`src/rtl/xfer_pkg.sv`:
```
// Shared types and defaults for the transfer sequencer.
// Optional stall timeout is enabled with the XFER_TIMEOUT_EN macro.
package xfer_pkg;

  typedef enum logic [2:0] {
    S_IDLE  = 3'd0,
    S_FILL  = 3'd1,
    S_MOVE  = 3'd2,
    S_DRAIN = 3'd3,
    S_DONE  = 3'd4
  } state_t;

  localparam int DEF_LOC       = 64;
  localparam int DEF_ADD_WIDTH = 6;
  localparam int DEF_MOVE_LAT  = 2;
  localparam int DEF_TIMEOUT   = 255;

  // A burst must carry at least one word and fit in one memory.
  function automatic logic len_ok(input int unsigned len, input int unsigned loc);
    return (len != 0) && (len <= loc);
  endfunction

endpackage

```
`src/rtl/xfer_lat_line.sv`:
```
// LAT-deep 1-bit delay line with synchronous clear; turns ren1 into wen2.
module xfer_lat_line #(
  parameter int LAT = 2
) (
  input  logic clk,
  input  logic rst,
  input  logic clr,
  input  logic din,
  output logic dout
);

  logic [LAT-1:0] sr;

  always_ff @(posedge clk or posedge rst) begin
    if (rst)
      sr <= '0;
    else if (clr)
      sr <= '0;
    else
      sr <= (sr << 1) | LAT'(din);
  end

  assign dout = sr[LAT-1];

endmodule

```
`src/rtl/xfer_seq_ctrl.sv`:
```
// Fill / move / drain sequencer for the source memory -> bridge -> sink memory path.
// Defining XFER_TIMEOUT_EN adds a stall timeout and the timeout output.
module xfer_seq_ctrl
  import xfer_pkg::*;
#(
  parameter int LOC       = DEF_LOC,
  parameter int ADD_WIDTH = DEF_ADD_WIDTH,
  parameter int MOVE_LAT  = DEF_MOVE_LAT,
  parameter int TIMEOUT   = DEF_TIMEOUT
) (
  input  logic                 rclk,
  input  logic                 rst,
  input  logic                 start,
  input  logic [ADD_WIDTH:0]   burst_len,
  input  logic                 abort,
  input  logic                 src_valid,
  input  logic                 sink_ready,
  output logic                 wen1,
  output logic                 ren1,
  output logic                 wen2,
  output logic                 ren2,
  output logic                 busy,
  output logic                 done,
  output logic                 cfg_err,
  output logic                 aborted,
  output logic [2:0]           state_o
`ifdef XFER_TIMEOUT_EN
  , output logic               timeout
`endif
);

  localparam int CW = ADD_WIDTH + 1;

  state_t        state;
  logic [CW-1:0] len, fill_cnt, rd_cnt, mv_cnt, dr_cnt;
  logic          ren1_q;
  logic          to_hit;
  logic          take_abort;

  assign take_abort = (state != S_IDLE) && (abort || to_hit);

`ifdef XFER_TIMEOUT_EN
  localparam int SW = $clog2(TIMEOUT + 1);
  logic          stalling;
  logic [SW-1:0] stall_cnt;

  assign stalling = ((state == S_FILL) && !src_valid) || ((state == S_DRAIN) && !sink_ready);
  assign to_hit   = stalling && (stall_cnt == SW'(TIMEOUT - 1));

  always_ff @(posedge rclk or posedge rst) begin
    if (rst) begin
      stall_cnt <= '0;
      timeout   <= 1'b0;
    end else begin
      timeout   <= to_hit;
      stall_cnt <= (stalling && !take_abort) ? stall_cnt + 1'b1 : '0;
    end
  end
`else
  assign to_hit = 1'b0;
`endif

  xfer_lat_line #(.LAT(MOVE_LAT)) u_lat (
    .clk  (rclk),
    .rst  (rst),
    .clr  (take_abort),
    .din  (ren1_q),
    .dout (wen2)
  );

  // Abort wins over any phase completion in the same cycle, so no done follows it.
  always_ff @(posedge rclk or posedge rst) begin
    if (rst) begin
      state    <= S_IDLE;
      len      <= '0;
      fill_cnt <= '0;
      rd_cnt   <= '0;
      mv_cnt   <= '0;
      dr_cnt   <= '0;
      ren1_q   <= 1'b0;
      done     <= 1'b0;
      cfg_err  <= 1'b0;
      aborted  <= 1'b0;
    end else begin
      done    <= 1'b0;
      cfg_err <= 1'b0;
      aborted <= 1'b0;
      if (take_abort) begin
        state    <= S_IDLE;
        fill_cnt <= '0;
        rd_cnt   <= '0;
        mv_cnt   <= '0;
        dr_cnt   <= '0;
        ren1_q   <= 1'b0;
        aborted  <= 1'b1;
      end else begin
        case (state)
          S_IDLE: begin
            if (start) begin
              if (len_ok(32'(burst_len), LOC)) begin
                len   <= burst_len;
                state <= S_FILL;
              end else begin
                cfg_err <= 1'b1;
              end
            end
          end
          S_FILL: begin
            if (src_valid) begin
              fill_cnt <= fill_cnt + 1'b1;
              if (fill_cnt + 1'b1 == len) begin
                state  <= S_MOVE;
                ren1_q <= 1'b1;
              end
            end
          end
          S_MOVE: begin
            if (ren1_q) begin
              rd_cnt <= rd_cnt + 1'b1;
              if (rd_cnt == len - 1'b1)
                ren1_q <= 1'b0;
            end
            if (wen2) begin
              mv_cnt <= mv_cnt + 1'b1;
              if (mv_cnt == len - 1'b1)
                state <= S_DRAIN;
            end
          end
          S_DRAIN: begin
            if (sink_ready) begin
              dr_cnt <= dr_cnt + 1'b1;
              if (dr_cnt == len - 1'b1) begin
                state <= S_DONE;
                done  <= 1'b1;
              end
            end
          end
          S_DONE: begin
            state    <= S_IDLE;
            fill_cnt <= '0;
            rd_cnt   <= '0;
            mv_cnt   <= '0;
            dr_cnt   <= '0;
          end
          default: state <= S_IDLE;
        endcase
      end
    end
  end

  assign wen1    = (state == S_FILL) && src_valid;
  assign ren2    = (state == S_DRAIN) && sink_ready;
  assign ren1    = ren1_q;
  assign busy    = (state != S_IDLE);
  assign state_o = state;

endmodule

```
`config.mk`:
```
export PLATFORM = ihp-sg13g2
export DESIGN_NAME = xfer_seq_ctrl
export DESIGN_NICKNAME = d
export VERILOG_FILES = /design/src/rtl/xfer_pkg.sv /design/src/rtl/xfer_lat_line.sv /design/src/rtl/xfer_seq_ctrl.sv
export SDC_FILE = /design/constraint.sdc
export NUM_CORES = 1
export LEC_CHECK = 0
export ABC_AREA = 1
export BUFFER_PORTS_ARGS = -buffer_cell sg13g2_buf_2
export CELL_PAD_IN_SITES_DETAIL_PLACEMENT = 0
export CELL_PAD_IN_SITES_GLOBAL_PLACEMENT = 2
export CORE_ASPECT_RATIO = 0.6
export CORE_MARGIN = 20
export CORE_UTILIZATION = 30
export DETAILED_ROUTE_END_ITERATION = 8
export PLACE_DENSITY = 0.66
export SETUP_SLACK_MARGIN = 0.4
export SYNTH_ARGS = -nofsm -noshare
export SYNTH_HDL_FRONTEND = slang
export SYNTH_SLANG_ARGS = --single-unit
```
`constraint.sdc`:
```
create_clock -name rclk -period 2.1 [get_ports rclk]
set_input_delay 0 -clock rclk [delete_from_list [all_inputs] [get_ports rclk]]
set_output_delay 0 -clock rclk [all_outputs]
set_load 0.1 [all_outputs]
```
# Word-level counts from Yosys, hierarchy flattened
# Cells that the tools add are included.
[word_totals]
output_inout_bits = 11
elab_cells = 92
in_bits = 13
register_bits = 44
[classes]
mux = 38
reduce_logical = 18
add_sub_neg = 5
n_eq_ne = 17
order_cmp = 1
bitwise = 2
[ops]
columns = ["operator", "count"]
rows = [
  ["7-bit 2-to-1 mux", 8],
  ["7-bit one-hot mux with 2 select lines", 4],
  ["7-bit by 1-bit adder with 7-bit output, second input constant", 4],
  ["7-bit equality test", 4],
  ["3-bit 2-to-1 mux", 9],
  ["3-bit inequality test, second input constant", 8],
  ["3-bit nonzero test", 5],
  ["1-bit 2-to-1 mux", 14],
  ["3-bit one-hot mux with 4 select lines", 1],
  ["2-bit AND reduction", 4],
  ["8-bit AND reduction", 1],
  ["7-bit less-or-equal comparator, second input constant", 1],
  ["7-bit nonzero test", 1],
  ["7-bit by 1-bit subtractor with 7-bit output, second input constant", 1],
  ["3-bit by 2-bit equality test with 1-bit output, second input constant", 2],
  ["1-bit logical AND", 4],
  ["4-bit AND reduction", 1],
  ["3-bit by 1-bit equality test with 1-bit output, second input constant", 1],
  ["3-bit equality test, second input constant", 1],
  ["3-bit logical NOT", 1],
  ["3-bit by 2-bit inequality test with 1-bit output, second input constant", 1],
  ["3-bit AND reduction", 1],
  ["2-bit 2-to-1 mux", 1],
  ["2-bit by 1-bit bitwise OR with 2-bit output", 1],
  ["2 further kinds", 2],
]

# Longest topological paths before layout
# Gate-level depths: netlist (run 1).
[depth]
depth_word = 6
ltp_mapped = 16
mapped_depth_nobuf = 16

# Cells and area by module
# Synthesis (run 1) repeated with hierarchy kept, for this count alone.
[unflattened]
cells_unflattened = 346
area_unflattened_um2 = 4759.2
[by_module_without_submodules]
columns = ["mod", "n_inst", "seq_area_each_um2", "area_per_inst_um2", "cells_per_inst"]
rows = [
  ["xfer_seq_ctrl", 1, 2057.5, 4619.5, 339],
  ["xfer_lat_line", 1, 98.0, 139.7, 7],
]

# Worst setup path after synthesis (run 1)
# No wires, ideal clock.
[synth_timing]
kind = "register to register"
startpoint = "register state[0], in the netlist state_o[0]"
endpoint = "register rd_cnt[6]"
setup_time_ns = 0.124
period_less_slack_ns = 1.805
t_required_ns = 1.976
path_slack_ns = 0.295
arrival_ns = 1.681
path_stages_with_launch = 13
n_path_buf = 0
cell_sequence = "dfrbpq_1 -> nor2_1 -> nand2_2 -> o21ai_1 -> nand2b_2 -> o21ai_1 -> nor3_2 -> nand2_1 -> nor2b_2 -> nand2_2 -> nor2_2 -> xnor2_1 -> nor2_1"
[synth_between]
elab_chain_cells = 4
elab_cells_between_ends = 9
cone_classes = "3 x eq/ne; 2 x mux; 4 x reduce/logical"
[synth_rtl]
columns = ["item", "line_no", "source"]
rows = [
  ["start: declaration", "xfer_seq_ctrl.sv:34", "state_t state;"],
  ["start signal: assignment", "xfer_seq_ctrl.sv:74", "state <= S_IDLE;"],
  ["start signal: assignment", "xfer_seq_ctrl.sv:89", "state <= S_IDLE;"],
  ["start signal: assignment", "xfer_seq_ctrl.sv:102", "state <= S_FILL;"],
  ["3-bit nonzero test (*)", "-", ""],
  ["net busy", "xfer_seq_ctrl.sv:22", "output logic busy,"],
  ["1-bit logical AND (*)", "xfer_seq_ctrl.sv:40", "assign take_abort = (state != S_IDLE) && (abort || to_hit);"],
  ["3-bit inequality test (no line) or 3-bit nonzero test (tied branches)", "-", ""],
  ["2-bit AND reduction (no line)", "-", ""],
  ["end signal: assignment", "xfer_seq_ctrl.sv:119", "rd_cnt <= rd_cnt + 1'b1;"],
  ["end: declaration", "xfer_seq_ctrl.sv:35", "logic [CW-1:0] len, fill_cnt, rd_cnt, mv_cnt, dr_cnt;"],
]
# The timed path passes the listed nets; every way through them passes the cells marked *.
# A chain may end at the register's enable or synchronous reset.

# Worst setup path in the final report (run 1)
[layout_timing]
startpoint = "register len[0]"
endpoint = "register state[1], in the netlist state_o[1]"
[layout_between]
elab_chain_cells = 4
elab_cells_between_ends = 8
cone_classes = "1 x add/sub; 6 x eq/ne; 1 x reduce/logical"
[layout_rtl]
columns = ["item", "line_no", "source"]
rows = [
  ["start: declaration", "xfer_seq_ctrl.sv:35", ""],
  ["start signal: assignment", "xfer_seq_ctrl.sv:101", "len <= burst_len;"],
  ["7-bit by 1-bit subtractor with 7-bit output", "xfer_seq_ctrl.sv:125, xfer_seq_ctrl.sv:132", ""],
  ["7-bit equality test (on tied branches)", "xfer_seq_ctrl.sv:132, xfer_seq_ctrl.sv:125", ""],
  ["3-bit inequality test (no line)", "-", ""],
  ["8-bit AND reduction (no line) (*)", "-", ""],
  ["end signal: assignment", "xfer_seq_ctrl.sv:126", "state <= S_DRAIN;"],
  ["end signal: assignment", "xfer_seq_ctrl.sv:133", "state <= S_DONE;"],
  ["end signal: assignment", "xfer_seq_ctrl.sv:139", "state <= S_IDLE;"],
]
# Mark *: on every way between the ends. The rest lies on a longest branch, timed or not.

==> summary.md, run 1 <==
| Metric | Value |
|---|---|
| FF-to-FF Start | len[0] |
| Tot GR Track Use | 5.08% |
| Post-route ant nets | 0 |
| First-pass DRT Iterations | 4 |
| Total CTS buffers | 9 |
| Worst EP required | 2160 ps |
| Critical R2R Capture | state_o[1] |
| Final min period | approximately 1500 ps |
| Leading area contributor after synthesis | dfrbpq_1 |
| Number of vias per cell | 5.56 |
| Mean Syn Cell Area | 13.8 um2 |
| Die Y | 137 um |
| Antenna violations before repair | 0 |
| Setup crit start | len[0] |
| Syn Std Cell Area | 4700 um2 |
| Area after DPL | 4940 um2 |
| Area of the core | 14600 um2 |
| Synth warn | 1 |
| Post-Syn Instances | 341 |
| Kind of critical path | flop to flop |
| Hold Path Depth | 3 |
| Crit-path max cell delay | roughly 230 ps |
| Max frequency | 665 MHz |
| Crit path capture | state_o[1] |
| Top post-synthesis cells by area | dfrbpq_1 (46%), nand2_1 (11%), nor2_1 (7.3%) |
| Fin Setup TNS | 0 ps |
| Final setup fails | 0 |
| Final hold vios | 0 |
| Top-count cell post-synth | nand2_1 |
| Max-slew violation count | 0 |
| Dpl hpwl | between 7000 and 8000 um |
| Setup ws final | between 500 and 600 ps |
| Ys flop type | dfrbpq_1 |
| Final nets | 403 |
| Finished Cell Area | 5280 um2 |
| Kind of start point of the critical path | flop |
| WL/cell | around 25 um |
| Max Cap Violations | 0 |
| Crit-path cells | nor2_2, nand3_1, buf_4, nor2_2, nand2_2, xnor2_1, xnor2_1, nand2_2, a21oi_2, nand3_1, nand2_1 |
| Power per cell area | 643 nW/um2 |
| Starting Density | 32.1% |
| Critical-path top delay cell | dfrbpq_2 |
| Peak supply drop | 0.0105 V |
| # DRC | 0 |
| Site row count | 24 |
| GPL Wtd Cong | 0.498 |
| Die Wd | 202 um |
| Vias | 2197 |
| CTS tree | built |
| Status | completed |
| Clock slew at reported path FFs | 30 ps |
| Setup Skew | around 3.5 ps |
| Yosys reg bits | 44 |
| Fraction of layout cells with a size suffix above 1 | between 10% and 20% |
| Global route overflow | 0 |
| Tap Count | 0 |
| First-pass GRT wire length | 15400 um |
| Skew-Pair Late Insertion Delay | roughly 180 ps |
| Vias in the first global route | 2455 |
| Sequential area share after synthesis | 45.9% |
| Clock Sinks | 44 |
| Crit end category | flop |
| Syn nets | 354 |
| Critical path peak fanout | 7 |
| Commonest cells in the netlist | nand2_1 (70), inv_1 (49), nor2_1 (47), dfrbpq_1 (44), nor3_1 (22) |
| Pin count of the biggest net entering global routing | 9 |
| DP Worst Slack | 498 ps |
| Ports | 24 |
| Deepest clock path buffer count | 2 |
| Antenna cells | 0 |
| R2R cell count | 11 |
| Synth top area share | 45.9% |
| Htree depth | 3 |
| Final wirelength | 9700 um |
| Max-fanout violation count | 0 |
| Post-synth cell types | 24 |
| Area delta synth->final | 12.4% |
| IO Port Bufs | 23 |
| RSZ-0062 raised after global routing | false |
| R2R Setup Slk | 600 ps |
| Leakage | 602 nW |
| Die area | 27600 um2 |
| Worst slew margin | 85.6% |
| Tcrit/Tclk final | 71.6% |
| Arrival time worst endpoint | 1560 ps |
| Hold WC Path Type | primary input to flop |
| 1st-iter DRT viols | 57 |
| Slew @ Worst Pin | 361 ps |
| Root Buffer | buf_8 |
per-stage QoR:
stage | utilization [%] | total power, mW | cells | hold slack [ps]
finish | 36.1 | 3.39 | 395 | 16.3
global route | 36.1 | 3.62 | 395 | 11.8
CTS | 35.9 | 3.43 | 392 | 3.16
detailed placement | 33.8 | 2.83 | 373 | 191
global placement | 33.8 | 2.85 | 373 | 189
floorplan | - | 2.53 | 341 | 87.6
critical path: cells and delay by family (launching register included):
| family | cells | cell delay, ps |
|---|---|---|
| xor gates and xnor gates | 2 | 360 |
| buffers and inverters | 1 | 110 |
| AOI/OAI and AO/OA | 1 | 100 |
| and+or+nand+nor | 7 | 590 |
| DFF | 1 | 230 |
final cells by class:
type / count / area (um2)
inverters: 49 / 267
clock buffers: 12 / 234
clock inverters: 4 / 21.8
multi-input cells: 244 / 2210
repair buffers: 42 / 383
fillers: 971 / 9350
flip-flops and latches: 44 / 2160
cell families after synthesis:
| logic type | after synthesis | share of synthesized area [%] |
|---|---|---|
| simple gates | 190 | 33.5 |
| buf+inv | 53 | 7.10 |
| flops | 44 | 45.9 |
| compound gates | 30 | 6.10 |
| xor+xnor | 24 | 7.41 |
cells in the final DEF (no fill, tap or decap):
cell type,instances
nor3_1,22
nand2_2,9
xor2_1,5
nand2_1,70
buf_8,9
nor2_2,8
dfrbpq_1,40
and2_1,1
nand3_1,18
nand4_1,4
buf_2,24
buf_4,1
or2_1,1
nor3_2,2
nor2_1,46
o21ai_1,13
inv_1,53
buf_1,17
a21oi_2,2
nor2b_1,2
nor2b_2,2
a21o_1,1
dfrbpq_2,4
xnor2_1,19
nand2b_1,4
dlygate4sd3_1,3
nand2b_2,1
a21oi_1,14
state kept, by name, indices dropped and copies added (netlist names):
name      count
len           7
state_o       3
cfg_err       1
done          1
rd_cnt        7
fill_cnt      7
u_lat.sr      2
dr_cnt        7
mv_cnt        7
aborted       1
ren1          1
what timing repair did:
action,in CTS,in global routing
setup buffers,0,3
endpoints found under the setup margin,0,3
resized for setup,0,1
hold endpoints to repair,3,0
hold buffers,3,0
worst min-delay path by stage:
stage	start	end	slack [ps]
finish	burst_len[4]	len[4]	20
global route	burst_len[4]	len[4]	10
CTS	burst_len[4]	len[4]	3
detailed placement	start	cfg_err	190
global placement	burst_len[3]	len[3]	190
floorplan	start	cfg_err	90
report_power, final:
group,switching [mW],internal [mW]
Combinational,0.857,0.388
Sequential,0.126,1.44
Clock,0.248,0.337
per-layer routing:
metal / up-vias / GRT usage (%) / wire length (um)
Metal3: 14 / 10.8 / 5640
Metal1: 1206 / - / -
Metal4: 0 / 0 / 82
Metal5: - / 0 / 0
Metal2: 977 / 9.30 / 3970
Power figures use the tool's default switching activity.
==> inputs of run 2 (changes only) <==
Settings changed: PLACE_DENSITY 0.66 to 0.69.
Clock period 2.1 ns to 1.3 ns, I/O delays scaled along.
==> run 2 against run 1 <==
Compared with the run above:
- the flow now finishes with violations (negative setup slack)
- worst hold slack got worse by 4.6 ps
- sequential power is 61% higher
- via count up 14%
- routed wire length increased by 11%
- first-iteration DRC count grew 51%
- sequential share of layout area decreased by 8.2 points
- die area did not move
- critical endpoint is now rd_cnt[6]
- largest power group is now combinational cells
==> summary.md, run 2 (synthesized netlist as in run 1, its figures left out) <==
| Metric | Value |
|---|---|
| CP top delay family | simple AND/OR/NAND/NOR gates |
| CTS tree | built |
| RSZ-0062 raised after global routing | true |
| Final nets | 502 (+25%) |
| Most common cell after layout, fill and taps aside | buf_1 |
| Critical-path top delay cell | dfrbpq_2 |
| Area after DPL | 5570 um2 (+13%) |
| Antenna cells | 0 (unchanged) |
| Tap Count | 0 (unchanged) |
| Metal2 Wirelength | 4760 um (+20%) |
| Crit. path cell count | 12 (+1) |
| Starting Density | 32.1% (unchanged) |
| Crit end category | flop |
| Post-route ant nets | 0 (unchanged) |
| Final hold vios | 0 (unchanged) |
| Vias in the first global route | 2728 (+11%) |
| Slew @ Worst Pin | 269 ps (-91.4 ps) |
| Bufs and invs on worst path | 1 (unchanged) |
| Kind of critical path | flop to flop |
| Non-Filler Instances | 493 (+25%) |
| Fin Setup TNS | -660 ps (-660 ps) |
| Worst slew margin | 89.3% (+3.6 points) |
| Metal4 routed WL | 54 um (-34%) |
| Kind of start point of the critical path | flop |
| # DRC | 0 (unchanged) |
| Htree depth | 3 (unchanged) |
| Skew-Pair Late Insertion Delay | 180 ps (about the same) |
| Area delta synth->final | 40.8% |
| Site row count | 24 (unchanged) |
| Max Cap Violations | 0 (unchanged) |
| Crit-path max cell delay | 210 ps (-20 ps) |
| Power per cell area | 994 nW/um2 (+55%) |
| Crit-path cells | nor2_2, o21ai_1, buf_1, nand2b_2, o21ai_1, nor3_2, nand2_2, nor2b_2, nand2_2, nor2_2, xnor2_1, nor2_1 |
| Total CTS buffers | 9 (unchanged) |
| Worst EP required | 1360 ps (-800 ps) |
| Most frequent cells in the layout | buf_1 (85), nand2_1 (51), buf_2 (42), inv_1 (41), dfrbpq_1 (36) |
| Arrival time worst endpoint | 1460 ps (-100 ps) |
| R2R Setup Slk | -90 ps (-690 ps) |
| Final setup fails | 12 (+12) |
| Fraction of layout cells with a size suffix above 1 | 33.3% (+18 points) |
| Root Buffer | buf_8 |
| Pin count of the biggest net entering global routing | 9 (unchanged) |
| Vias | 2505 (+14%) |
| First-pass DRT Iterations | 4 (unchanged) |
| Failing checks | negative setup slack |
| Setup Skew | 3.06 ps (-0.404 ps) |
| Placed Cells | 448 (+20%) |
| IO Port Bufs | 23 (unchanged) |
| 1st-iter DRT viols | 86 (+51%) |
| Min Hold Slack | 11.7 ps (-4.56 ps) |
| Final min period | 1390 ps (-110 ps) |
| Setup ws final | -94.3 ps (-690 ps) |
| GPL Wtd Cong | 0.488 (-1.9%) |
| Antenna violations before repair | 0 (unchanged) |
| Max frequency | 717 MHz (+7.9%) |
| Hold WC Path Type | primary input to flop |
| Final wirelength | 10800 um (+11%) |
| Global route overflow | 0 (unchanged) |
| Die Y | 137 um (unchanged) |
| Hold Path Depth | 3 (unchanged) |
| Die area | 27600 um2 (unchanged) |
| Metal3 WL post-DR | 5960 um (+5.5%) |
| Leakage | 535 nW (-11%) |
| Peak supply drop | 0.0207 V (+97%) |
| Deepest clock path buffer count | 2 (unchanged) |
| Finished Cell Area | 6620 um2 (+25%) |
| Critical path peak fanout | 5 (-2) |
| First-pass GRT wire length | 16800 um (+8.8%) |
| Die Wd | 202 um (unchanged) |
| R2R cell count | 12 (+1) |
| Number of vias per cell | 5.08 (-8.6%) |
| Tcrit/Tclk final | 107% (+36 points) |
| Ports | 24 (unchanged) |
| Clock slew at reported path FFs | 30 ps (about the same) |
| Tot GR Track Use | 5.39% (+0.30 points) |
| Max-slew violation count | 0 (unchanged) |
| Area of the core | 14600 um2 (unchanged) |
| Status | finished with violations |
| Clock Sinks | 44 (unchanged) |
| WL/cell | 21.8 um (-11%) |
| Max-fanout violation count | 0 (unchanged) |
| Dpl hpwl | 8400 um (+6.2%) |
==> run 2: cell types whose count changed in the layout (fill, tap and decap cells not counted), sizes merged <==
cell	delta
buf	+98
==> run 2: stage by stage <==
step	power, mW	setup slack, ps	util, %
6_report	6.58	-94.3	45.2
5_1_grt	6.98	-225	45.2
4_1_cts	6.17	-82.9	42.0
3_5_place_dp	4.94	-108	38.1
3_3_place_gp	4.95	-88.0	38.1
2_1_floorplan	4.17	-275	-
==> run 2: final timing paths <==
kind	start	endpoint
hold / removal	burst_len[0]	len[0]
min in group asynchronous	rst	rd_cnt[5]
max in group asynchronous	rst	len[6]
setup / recovery	state_o[0]	rd_cnt[6]
setup reg to reg	state_o[0]	rd_cnt[6]
hold reg to reg	u_lat.sr[0]	u_lat.sr[1]
==> run 2: metal layers <==
metal / share of wire [%] / global-route usage [%]
Metal5: 0 / 0
Metal4: 0.50 / 0
Metal3: 55 / 11.4
Metal2: 44 / 9.88
==> run 2: where the power goes <==
| group | internal [mW] | switching [mW] |
|---|---|---|
| Clock | 0.536 | 0.388 |
| Sequential | 2.33 | 0.177 |
| Combinational | 1.36 | 1.79 |
==> run 2: what timing repair did <==
action / 4_1_cts / 5_1_grt
endpoints found under the setup margin: 43 / 43
endpoints found under the hold margin: 2 / 1
hold buffers: 2 / 1
pin swaps: 19 / 29
setup buffers: 14 / 13
gates resized for setup: 42 / 61
==> run 2: layout make-up <==
type	instances	area, um2
fill	932	8010
clock inverter	4	21.8
inverter	49	314
clock buffer	11	227
multi-input combinational	244	2460
timing repair buffer	141	1430
sequential	44	2170
==> run 2: worst register-to-register path: stages, from the launching register on <==
cell and delay (ps):
dfrbpq_2 210, nor2_2 90, o21ai_1 110, buf_1 110, nand2b_2 50, o21ai_1 150, nor3_2 120, nand2_2 80
nor2b_2 70, nand2_2 70, nor2_2 70, xnor2_1 100, nor2_1 40
==> inputs of run 3 (changes only) <==
Settings changed: CORE_UTILIZATION 30 to 34, PLACE_DENSITY 0.69 to 0.77, RECOVER_POWER from default to 100.
==> run 3 against run 2 <==
Compared with the run above:
- the flow still finishes with violations (negative setup slack)
- flip-flop and latch count unchanged
- die area down 8.9%
- clock power decreased by 0.6%
- clock-buffer cell count unchanged
- largest power group unchanged
==> summary.md, run 3 (synthesized netlist as in run 1, its figures left out) <==
| Metric | Value |
|---|---|
| Final wirelength | 11200 um (+4.4%) |
| Dpl hpwl | 8310 um (-1.1%) |
| Die area | 25100 um2 (-8.9%) |
| Kind of start point of the critical path | flop |
| Area of the core | 13100 um2 (-10%) |
| Root Buffer | buf_8 |
| First-pass DRT Iterations | 4 (unchanged) |
| Htree depth | 3 (unchanged) |
| Ports | 24 (unchanged) |
| GPL Wtd Cong | 0.511 (+4.6%) |
| Post-route ant nets | 0 (unchanged) |
| Starting Density | 35.7% (+3.6 points) |
| Setup Skew | 2.60 ps (-0.465 ps) |
| Final hold vios | 0 (unchanged) |
| Status | finished with violations |
| Deepest clock path buffer count | 2 (unchanged) |
| Most common cell after layout, fill and taps aside | buf_1 |
| Most frequent cells in the layout | buf_1 (115), nand2_1 (53), dfrbpq_1 (38), inv_1 (37), nor2_2 (34) |
| Power per cell area | 987 nW/um2 (-0.73%) |
| Failing checks | negative setup slack |
| Vias in the first global route | 2911 (+6.7%) |
| Final min period | 1410 ps (+17.9 ps) |
| Tap Count | 0 (unchanged) |
| Antenna cells | 0 (unchanged) |
| Hold WC Path Type | primary input to flop |
| CTS tree | built |
| RSZ-0062 raised after global routing | true |
| Arrival time worst endpoint | 1470 ps (about the same) |
| Fraction of layout cells with a size suffix above 1 | 32.2% (-1.1 points) |
| Die Wd | 192 um (-4.9%) |
| Critical Path Most Common Cell | nand2_2 |
| Overall Power | 6.59 mW (+0.14%) |
| First-pass GRT wire length | 18000 um (+7.2%) |
| Max-fanout violation count | 0 (unchanged) |
| Clock slew at reported path FFs | 30 ps (about the same) |
| Clock Sinks | 44 (unchanged) |
| WL/cell | 21.9 um (+0.33%) |
| Worst slew margin | 82.7% (-6.5 points) |
| Skew-Pair Late Insertion Delay | 170 ps (about the same) |
| Fin Setup TNS | -893 ps (-233 ps) |
| Global route overflow | 0 (unchanged) |
| Total CTS buffers | 9 (unchanged) |
| Max Cap Violations | 0 (unchanged) |
| Vias | 2666 (+6.4%) |
| Critical path peak fanout | 4 (-1) |
| Final setup fails | 16 (+4) |
| IO Port Bufs | 23 (unchanged) |
| Antenna violations before repair | 0 (unchanged) |
| Critical-path top delay cell | dfrbpq_2 |
| Final nets | 522 (+4.0%) |
| Crit-path cells | inv_2, buf_2, nor3_2, o21ai_1, a21oi_1, nand2_2, nor2_2, nand2_2, nor2b_2, nand2_2, xor2_1, nor2_1 |
| Max-slew violation count | 0 (unchanged) |
| Pin count of the biggest net entering global routing | 9 (unchanged) |
| # DRC | 0 (unchanged) |
| Die Y | 131 um (-4.3%) |
| Bufs and invs on worst path | 2 (+1) |
| Crit-path max cell delay | 210 ps (about the same) |
| Site row count | 23 (-4.2%) |
| Finished Cell Area | 6680 um2 (+0.88%) |
| Slew @ Worst Pin | 433 ps (+163 ps) |
| Area after DPL | 5590 um2 (+0.29%) |
| CP top delay family | simple AND/OR/NAND/NOR gates |
| Kind of critical path | flop to flop |
| 1st-iter DRT viols | 77 (-10%) |
| Setup ws final | -112 ps (-17.9 ps) |
| Worst EP required | 1350 ps (about the same) |
| Crit end category | flop |
| Tcrit/Tclk final | 109% (+1.4 points) |
| Leakage | 432 nW (-19%) |
| Peak supply drop | 0.0167 V (-19%) |
| Area delta synth->final | 42.0% |
| Number of vias per cell | 5.20 (+2.3%) |
| Max frequency | 708 MHz (-1.3%) |
| Tot GR Track Use | 6.27% (+0.88 points) |
[run 3: layout make-up]
cell class | count | area, um2
Inverter | 49 | 314
Multi-Input combinational cell | 244 | 2520
Fill cell | 821 | 6470
Clock inverter | 4 | 21.8
Clock buffer | 11 | 227
Sequential cell | 44 | 2170
Timing Repair Buffer | 161 | 1420
[run 3: path summary, 6_finish.rpt]
path	from	endpoint	slack [ps]	cells past startpoint
worst max register to register	state_o[1]	dr_cnt[6]	-110	12
worst min-delay path	burst_len[4]	len[4]	20	3
worst min register to register	u_lat.sr[0]	u_lat.sr[1]	270	1
worst max-delay path	state_o[1]	dr_cnt[6]	-110	12
min in group asynchronous	rst	dr_cnt[0]	120	2
max in group asynchronous	rst	len[3]	610	4
[run 3: power breakdown]
group	switching [mW]	total [mW]	internal, mW
Combinational	1.86	3.17	1.31
Sequential	0.176	2.50	2.33
Clock	0.382	0.918	0.536
Total	2.42	6.59	4.17
[run 3: repair_timing]
action                     4_1_cts  5_1_grt
hold endpoints to repair         4        0
resized for setup               77       47
setup endpoints to repair       43       43
pin swaps                       37       34
hold buffers                     4        0
setup buffers                   36        9
[run 3: tightest hold or removal path, cell delays in order]
cell and delay [ps]:
buf_2 70, nor2_2 60, a21oi_2 30
[run 3: through the flow]
step / hold WS (ps) / setup WS (ps) / util (%) / std cells
2_1_floorplan: 87.6 / -275 / - / 341
3_3_place_gp: 174 / -107 / 42.5 / 449
3_5_place_dp: 180 / -115 / 42.5 / 449
4_1_cts: 17.2 / -64.4 / 49.6 / 504
5_1_grt: 11.9 / -229 / 50.8 / 513
6_report: 21.4 / -112 / 50.8 / 513
[run 3: metal layers]
| layer | share of wire [%] | wire length, um | track usage (%) |
|---|---|---|---|
| Metal4 | 2.1 | 234 | 0 |
| Metal2 | 47 | 5310 | 13.3 |
| Metal3 | 51 | 5700 | 11.9 |
| Metal5 | 0 | 0 | 0 |
